File: config.mk
export PLATFORM = asap7
export DESIGN_NAME = nonrestoring_divider
export DESIGN_NICKNAME = d
export VERILOG_FILES = /design/src/rtl/nonrestoring_divider_pkg.sv /design/src/rtl/nonrestoring_divider_nr_div_step.sv /design/src/rtl/nonrestoring_divider.sv
export SDC_FILE = /design/constraint.sdc
export NUM_CORES = 1
export LEC_CHECK = 0
export ABC_AREA = 1
export BUFFER_PORTS_ARGS = -buffer_cell BUFx2_ASAP7_75t_R
export CAP_MARGIN = 20
export CORE_ASPECT_RATIO = 1.1
export CORE_MARGIN = 0.5
export CORE_UTILIZATION = 65
export CORNER = BC
export DETAILED_ROUTE_END_ITERATION = 12
export PLACE_DENSITY = 0.86
export SYNTH_ARGS = -nofsm -noshare
export SYNTH_HDL_FRONTEND = slang
export SYNTH_SLANG_ARGS = --single-unit
File: constraint.sdc
# times in ps, capacitances in fF
create_clock -name clock -period 600 [get_ports clock]
set_input_delay 90 -clock clock [delete_from_list [all_inputs] [get_ports clock]]
set_output_delay 90 -clock clock [all_outputs]
set_load 2 [all_outputs]
File: src/rtl/nonrestoring_divider_pkg.sv
// Shared definitions for the sequential non-restoring divider.
// State encodings and default width are common with the Booth multiplier.
package nonrestoring_divider_pkg;

   localparam int DIV_WIDTH = 32;

   typedef enum logic [1:0] {
      DIV_IDLE = 2'd0,
      DIV_ITER = 2'd1,
      DIV_FIX  = 2'd2
   } div_state_t;

endpackage

File: src/rtl/nonrestoring_divider_nr_div_step.sv
// One non-restoring iteration: shift {A,Q} left, then add or subtract M.
// Purely combinational so it can be chained for an unrolled variant.
module nr_div_step #(
   parameter int WIDTH = 32
) (
   input  logic [WIDTH:0]   i_a,
   input  logic [WIDTH-1:0] i_q,
   input  logic [WIDTH-1:0] i_m,
   output logic [WIDTH:0]   o_a,
   output logic [WIDTH-1:0] o_q
);

   logic [WIDTH:0] w_a_sh;
   logic [WIDTH:0] w_m_ext;

   assign w_a_sh  = {i_a[WIDTH-1:0], i_q[WIDTH-1]};
   assign w_m_ext = {1'b0, i_m};

   // Sign of the old partial remainder picks the operation
   assign o_a = i_a[WIDTH] ? (w_a_sh + w_m_ext) : (w_a_sh - w_m_ext);
   assign o_q = {i_q[WIDTH-2:0], ~o_a[WIDTH]};

endmodule

File: src/rtl/nonrestoring_divider.sv
// Sequential non-restoring divider: quotient on lo, remainder on hi.
// WIDTH iteration cycles plus one correction cycle per operation.
module nonrestoring_divider
   import nonrestoring_divider_pkg::*;
#(
   parameter int WIDTH = DIV_WIDTH
) (
   input  logic             clock,
   input  logic             clear,
   input  logic             start,
   input  logic             is_signed,
   input  logic [WIDTH-1:0] dividend,
   input  logic [WIDTH-1:0] divisor,
   output logic             busy,
   output logic             done,
   output logic             div_by_zero,
   output logic [WIDTH-1:0] lo,
   output logic [WIDTH-1:0] hi
);

   localparam int CW = $clog2(WIDTH);

   div_state_t r_state;
   div_state_t w_next;

   logic [WIDTH:0]   r_a;
   logic [WIDTH-1:0] r_q;
   logic [WIDTH-1:0] r_m;
   logic [CW-1:0]    r_cnt;
   logic             r_qneg;
   logic             r_rneg;
   logic             r_zero;
   logic             r_busy;
   logic             r_done;
   logic             r_dbz;
   logic [WIDTH-1:0] r_lo;
   logic [WIDTH-1:0] r_hi;

   logic             w_dvd_neg;
   logic             w_dvs_neg;
   logic             w_dvs_zero;
   logic [WIDTH-1:0] w_dvd_mag;
   logic [WIDTH-1:0] w_dvs_mag;
   logic [WIDTH:0]   w_step_a;
   logic [WIDTH-1:0] w_step_q;
   logic [WIDTH-1:0] w_rem;
   logic             w_last;

   assign w_dvd_neg  = is_signed & dividend[WIDTH-1];
   assign w_dvs_neg  = is_signed & divisor[WIDTH-1];
   assign w_dvs_zero = (divisor == '0);
   // -MIN wraps to MIN, which read unsigned is the correct magnitude
   assign w_dvd_mag  = w_dvd_neg ? -dividend : dividend;
   assign w_dvs_mag  = w_dvs_neg ? -divisor : divisor;
   assign w_last     = (r_cnt == CW'(WIDTH - 1));
   assign w_rem      = r_a[WIDTH] ? (r_a[WIDTH-1:0] + r_m)
                                  : r_a[WIDTH-1:0];

   nr_div_step #(
      .WIDTH (WIDTH)
   ) u_step (
      .i_a (r_a),
      .i_q (r_q),
      .i_m (r_m),
      .o_a (w_step_a),
      .o_q (w_step_q)
   );

   always_comb begin
      w_next = r_state;
      unique case (r_state)
         DIV_IDLE: if (start) w_next = w_dvs_zero ? DIV_FIX : DIV_ITER;
         DIV_ITER: if (w_last) w_next = DIV_FIX;
         DIV_FIX:  w_next = DIV_IDLE;
         default:  w_next = DIV_IDLE;
      endcase
   end

   always_ff @(posedge clock) begin
      if (clear) r_state <= DIV_IDLE;
      else       r_state <= w_next;
   end

   always_ff @(posedge clock) begin
      if (clear) begin
         r_a    <= '0;
         r_q    <= '0;
         r_m    <= '0;
         r_cnt  <= '0;
         r_qneg <= 1'b0;
         r_rneg <= 1'b0;
         r_zero <= 1'b0;
         r_busy <= 1'b0;
         r_done <= 1'b0;
         r_dbz  <= 1'b0;
         r_lo   <= '0;
         r_hi   <= '0;
      end else begin
         r_done <= 1'b0;
         unique case (r_state)
            DIV_IDLE: begin
               if (start) begin
                  r_m    <= w_dvs_mag;
                  // Raw dividend is kept for the divide-by-zero result
                  r_q    <= w_dvs_zero ? dividend : w_dvd_mag;
                  r_a    <= '0;
                  r_cnt  <= '0;
                  r_qneg <= w_dvd_neg ^ w_dvs_neg;
                  r_rneg <= w_dvd_neg;
                  r_zero <= w_dvs_zero;
                  r_busy <= 1'b1;
                  r_dbz  <= 1'b0;
               end
            end
            DIV_ITER: begin
               r_a   <= w_step_a;
               r_q   <= w_step_q;
               r_cnt <= r_cnt + CW'(1);
            end
            DIV_FIX: begin
               if (r_zero) begin
                  r_lo  <= '1;
                  r_hi  <= r_q;
                  r_dbz <= 1'b1;
               end else begin
                  r_lo <= r_qneg ? -r_q : r_q;
                  r_hi <= r_rneg ? -w_rem : w_rem;
               end
               r_done <= 1'b1;
               r_busy <= 1'b0;
            end
            default: ;
         endcase
      end
   end

   assign busy        = r_busy;
   assign done        = r_done;
   assign div_by_zero = r_dbz;
   assign lo          = r_lo;
   assign hi          = r_hi;

endmodule

==> qor.txt, run 1 <==
total gr overflow -> 0
HPWL Detailed -> 4840 µm
Final Max Slew Viols -> 0
FF+latch count, synth -> 174
Final setup viols -> 0
register area share after synthesis -> 18.0%
CTS root buffer -> BUFx8
Leakage -> 195 nW
clk_skew -> 17.5 ps
PostCTS Resize Cnt -> 0
unrepaired setup endpoints after global routing -> no
Ys Warns -> 1
Rel. slew slack -> 35.2%
vias per std cell -> 7.55
GRT Util Overall -> 15.5%
Final Hold Fails -> 0
Worst Hold Class -> primary input to register
Initial Utilization -> 66.0%
status -> completed
Startpoint Class -> register
Worst Path Max Fanout -> 32
syn nets -> 2,646
Residual DRC -> 0
Hold Buf Count CTS -> 0
Mapped Area -> 282 µm²
# Post-CTS Setup Buffers -> 0
n_diodes -> 0
vias -> 21,000
vias in the first global route -> 19,500
Tcrit/Tclk final -> 71.8%
WL final -> 6040 µm
clk slew on worst S/H paths -> 12 ps
Avg Cell Area, Syn -> 0.109 µm²
max cap viols -> 0
Fmax -> 2320 MHz
Routed WL per cell -> 2.17 µm
Synth Instances -> 2,576
Die H -> 22.8 µm
standard-cell rows -> 80
router iterations before antenna repair -> 6
CTS tree -> built
Crit Path Class -> register to register
Placed Instances -> 2,749
layout cell share with drive strength beyond 1 -> 25.1%
pwr dens -> 8390 mW/mm²
htree depth -> 4
Setup TNS -> 0 ps
Final nets -> 2,679
non-filler cells, final -> 2,782
1st-iter DRT viols -> 286
Die X -> 20.8 µm
Crit path arrival time -> 484 ps
post-layout min period -> 431 ps
Routed Antenna Nets -> 0
first-pass GRT wire length -> 9580 µm
TritonCTS Buffers -> 17
Core Area -> 427 µm²
Slew @ Worst Pin -> 207 ps
asr flop ratio synth -> 0%
Data required, critical path -> 653 ps
gpl congestion -> 0.609
Worst setup EP type -> register
pin count of the biggest net entering global routing -> 51
Synth cell types -> 41
Sink Count -> 174
maximum clock path buffer count -> 2
Area Overhead vs Synth -> 4.62%
Post-synth top flop -> DFFHQNx1
commonest cells after routing, fill and taps aside -> INVx1 (397), NAND2x1 (323), NOR2x1 (268), AOI21x1 (268), OAI21x1 (191)
die area -> 476 µm²
Port Buf Inserts -> 134
Worst-Skew Late Latency -> 71 ps
most common cell after layout, fill and taps aside -> INVx1
I/O pin cnt -> 135
VDD IR-drop max -> 3.58 mV
-- Yosys cell counts (5+ instances only) --
cell type | n | area (µm²)
NOR2x2 | 23 | 3.35
OAI21x1 | 191 | 22.3
AOI21x1 | 268 | 31.3
AO21x1 | 169 | 14.8
NAND3x1 | 32 | 5.13
AOI221x1 | 11 | 2.25
BUFx6f | 7 | 1.02
OR4x1 | 6 | 0.612
BUFx2 | 105 | 7.65
AND2x2 | 74 | 6.47
BUFx3 | 18 | 1.57
MAJx2 | 17 | 2.23
INVx1 | 399 | 17.5
NAND2x1 | 323 | 28.3
INVx2 | 16 | 0.933
OAI22x1 | 5 | 0.729
OA211x2 | 6 | 0.700
AOI22x1 | 16 | 2.33
AO22x1 | 17 | 2.23
BUFx4f | 5 | 0.583
NOR2x1 | 268 | 23.4
NAND2x2 | 20 | 2.92
AND4x1 | 10 | 1.02
XOR2x2 | 133 | 21.3
OA21x2 | 141 | 14.4
AND3x1 | 39 | 3.41
XNOR2x2 | 29 | 4.65
NOR3x1 | 21 | 3.37
OR2x2 | 10 | 0.875
DFFHQNx1 | 174 | 50.7
XOR2x1 | 6 | 1.05
-- power breakdown --
group	total, mW	internal (mW)	switching, mW
Clock	0.534	0.317	0.217
Sequential	0.580	0.500	0.0802
Combinational	1.36	0.527	0.833
-- cells by family (layout without fill, tap and decap cells) --
group | count (synthesis) | in the layout | synth area share [%]
simple gates | 833 | 833 | 28.3
compound gates | 828 | 828 | 32.5
buf+inv | 552 | 598 | 10.5
flops | 174 | 174 | 18.0
xor+xnor | 170 | 170 | 9.72
fa+ha+maj | 19 | 19 | 0.937
-- area by class of cell --
cell class | instances | area (µm²)
sequential | 174 | 50.8
timing repair buffer | 150 | 11.5
tap | 160 | 4.67
clock inverter | 10 | 1.53
clock buffer | 22 | 6.33
fill | 2172 | 132
inverter | 416 | 18.5
multi-input combinational | 1850 | 201
-- routing by layer --
metal | track usage [%] | wire [µm] | up-vias
M1 | - | - | 8287
M2 | 34.2 | 2030 | 11300
M3 | 34.7 | 3220 | 1246
M4 | 2.90 | 663 | 136
M5 | 2.78 | 125 | 0
M6 | 0 | 0 | 0
M7 | 0 | 0 | -
-- critical path, cell delays in order (launching register included) --
cell and delay (ps):
DFFHQNx2 74, INVx2 65, AOI21x1 61, NOR2x1 16, XOR2x2 32, XOR2x2 30, NOR2x2 11, NAND2x1 16
NOR2x1 15, INVx1 13, NOR2x2 12, NOR3x1 17, NOR2x1 11, NAND2x1 15, AOI21x1 8
-- sequential cells by signal, indices dropped and copies added (netlist names), 2 cells and up --
| register | cells |
|---|---|
| hi | 32 |
| r_state | 2 |
| r_m | 32 |
| lo | 32 |
| r_q | 32 |
| r_a | 33 |
| r_cnt | 5 |
-- path summary, 6_finish.rpt --
path / depth (start not counted) / from / slack (ps) / end
worst max-delay path: 14 / r_a[32]$_SDFFE_PP0P_ / 169 / r_a[32]$_SDFFE_PP0P_
worst min-delay path: 3 / divisor[23] / 42 / r_m[23]$_SDFFE_PP0P_
worst max register to register: 14 / r_a[32]$_SDFFE_PP0P_ / 169 / r_a[32]$_SDFFE_PP0P_
worst min register to register: 1 / lo[7]$_SDFFE_PP0P_ / 43 / lo[7]$_SDFFE_PP0P_
-- metrics by stage --
step                area (µm²)  hold WS [ps]  utilization, %  power [mW]  setup slack [ps]
finish                     295          42.2            69.0        2.47               169
global route               295          42.4            69.0        2.54               158
CTS                        294          43.0            69.0        2.46               177
detailed placement         287          42.5            67.1        1.94               169
global placement           287          42.2            67.1        1.92               175
floorplan                  282          40.7               -        1.82               229
Note: power is estimated with default switching activity, not from simulation.
==> run 2: changes to the inputs <==
- ABC_AREA: 1 -> 0
- CORE_UTILIZATION: 65 -> 62
- PLACE_DENSITY: 0.86 -> 0.83
- clock period: 600 -> 410 ps (I/O delays scaled with it)
==> run 2 against run 1 <==
Net effect:
- clock-buffer cell count rose by 3
- die area fell by 0.74%
- sequential share of layout area rose by 0.39 points
- largest cell class unchanged
==> qor.txt, run 2 <==
Final Core Density -> 67.7%
Port Buf Inserts -> 134
Final setup viols -> 0
Worst-Skew Late Latency -> 63 ps
worst hold slack -> 22.2 ps
Data required, critical path -> 461 ps
Core Area -> 426 µm²
# Post-CTS Setup Buffers -> 0
Ys Warns -> 1
worst slack, placed -> -2.33 ps
htree depth -> 4
Worst setup EP type -> register
Rel. slew slack -> 37.3%
Die X -> 20.8 µm
post-synthesis adder-cell area fraction -> 1.92%
commonest cells after routing, fill and taps aside -> INVx1 (182), DFFHQNx1 (173), XNOR2x2 (168)
Top reg by flops -> r_a
Crit path arrival time -> 453 ps
Tcrit/Tclk final -> 97.9%
Initial Utilization -> 62.6%
Cell Area, Placed -> 280 µm²
maximum clock path buffer count -> 2
Area Overhead vs Synth -> 8.07%
XOR/XNOR Fraction of Synth Area -> 16.5%
status -> completed
total gr overflow -> 0
Slew @ Worst Pin -> 201 ps
VDD IR-drop max -> 5.28 mV
Worst Hold Class -> primary input to register
register area share after synthesis -> 19.0%
Hold Buf Count CTS -> 0
Mapped Area -> 267 µm²
post-synthesis simple-gate area fraction -> 26.3%
WL final -> 6130 µm
Avg Cell Area, Syn -> 0.120 µm²
Routed Antenna Nets -> 0
Synth cell types -> 42
Crit Path Class -> register to register
Die H -> 22.7 µm
Final Total Pwr -> 3.58 mW
standard-cell rows -> 80
Placed Instances -> 2,466
HPWL Detailed -> 4730 µm
Final Hold Fails -> 0
TritonCTS Buffers -> 17
CTS root buffer -> BUFx8
Fmax -> 2490 MHz
Synth top area share -> 19.0%
vias in the first global route -> 19,100
Routed WL per cell -> 2.46 µm
pin count of the biggest net entering global routing -> 101
gpl congestion -> 0.631
vias -> 21,100
GRT Util Overall -> 15.6%
design area -> 288 µm²
Leakage -> 209 nW
Setup TNS -> 0 ps
cell with the most instances after synthesis -> INVx1
Area contributors post-synth -> DFFHQNx1 (19%), XNOR2x2 (10%), OA21x2 (6.1%)
layout cell share with drive strength beyond 1 -> 46.0%
Final nets -> 2,395
clk slew on worst S/H paths -> 13 ps
I/O pin cnt -> 135
clk_skew -> 5.52 ps
final setup margin -> 8.50 ps
FF+latch count, synth -> 174
most common cell after layout, fill and taps aside -> INVx1
number of flip-flops in the largest register -> 33
router iterations before antenna repair -> 4
vias per std cell -> 8.43
PostCTS Resize Cnt -> 0
n_diodes -> 0
post-layout min period -> 402 ps
Sink Count -> 174
non-filler cells, final -> 2,498
max cap viols -> 0
pwr dens -> 12,400 mW/mm²
Synth area leader -> DFFHQNx1
unrepaired setup endpoints after global routing -> no
asr flop ratio synth -> 0%
die area -> 473 µm²
Startpoint Class -> register
main combinational cell family by area after synthesis -> compound AO/OA/AOI/OAI gates
syn nets -> 2,295
Post-synth top flop -> DFFHQNx1
fillcell total -> 2,196
Synth Instances -> 2,225
first-pass GRT wire length -> 9510 µm
CTS tree -> built
Residual DRC -> 0
Final Max Slew Viols -> 0
complex-gate fraction of the synthesized area -> 28.3%
Worst Path Max Fanout -> 12
1st-iter DRT viols -> 574
synth cell count leaders -> INVx1 (185), DFFHQNx1 (174), XNOR2x2 (168)
[run 2: cell families after synthesis]
logic type	after synthesis
and+or+nand+nor	758
AOI/OAI and AO/OA	621
xor gates and xnor gates	271
DFF	174
adders and majority gates	38
buffers and inverters	363
[run 2: final timing paths]
path	to	startpoint	cells after the start	slack (ps)
max	r_q[0]$_SDFFE_PP0P_	r_m[6]$_SDFFE_PP0P_	13	8
max reg2reg	r_q[0]$_SDFFE_PP0P_	r_m[6]$_SDFFE_PP0P_	13	8
min	r_m[16]$_SDFFE_PP0P_	divisor[16]	3	22
min reg2reg	lo[0]$_SDFFE_PP0P_	lo[0]$_SDFFE_PP0P_	1	43
[run 2: final cells by class]
type / instances / area [µm²] / share of cell area [%]
Clock inverter: 7 / 1.12 / 0.390
Timing Repair Buffer: 259 / 21.4 / 7.44
Sequential cell: 174 / 50.8 / 17.6
Inverter: 185 / 8.14 / 2.82
Clock buffer: 25 / 7.03 / 2.44
Multi-Input combinational cell: 1688 / 195 / 67.7
Tap cell: 160 / 4.67 / 1.62
[run 2: per-layer routing]
layer | global-route usage [%] | routed length [µm]
M3 | 33.8 | 3130
M5 | 2.85 | 117
M2 | 35.6 | 2130
M4 | 3.00 | 753
M7 | 0 | 0
M6 | 0 | 5
[run 2: where the power goes]
part           total [mW]  leakage (nW)  switching, mW  internal, mW
sequential          0.836          28.4          0.100         0.736
clock               0.803          7.56          0.303         0.500
combinational        1.94           173          0.922          1.02
[run 2: critical path, stage by stage, from the launching register on]
cell	delay [ps]
DFFHQNx1	58
BUFx3	30
AND2x2	23
AND4x1	38
AO21x1	20
XNOR2x2	26
XNOR2x2	32
OR4x1	32
OA211x2	27
OR4x1	26
AND3x1	13
XNOR2x2	22
OA21x2	18
AO32x1	19
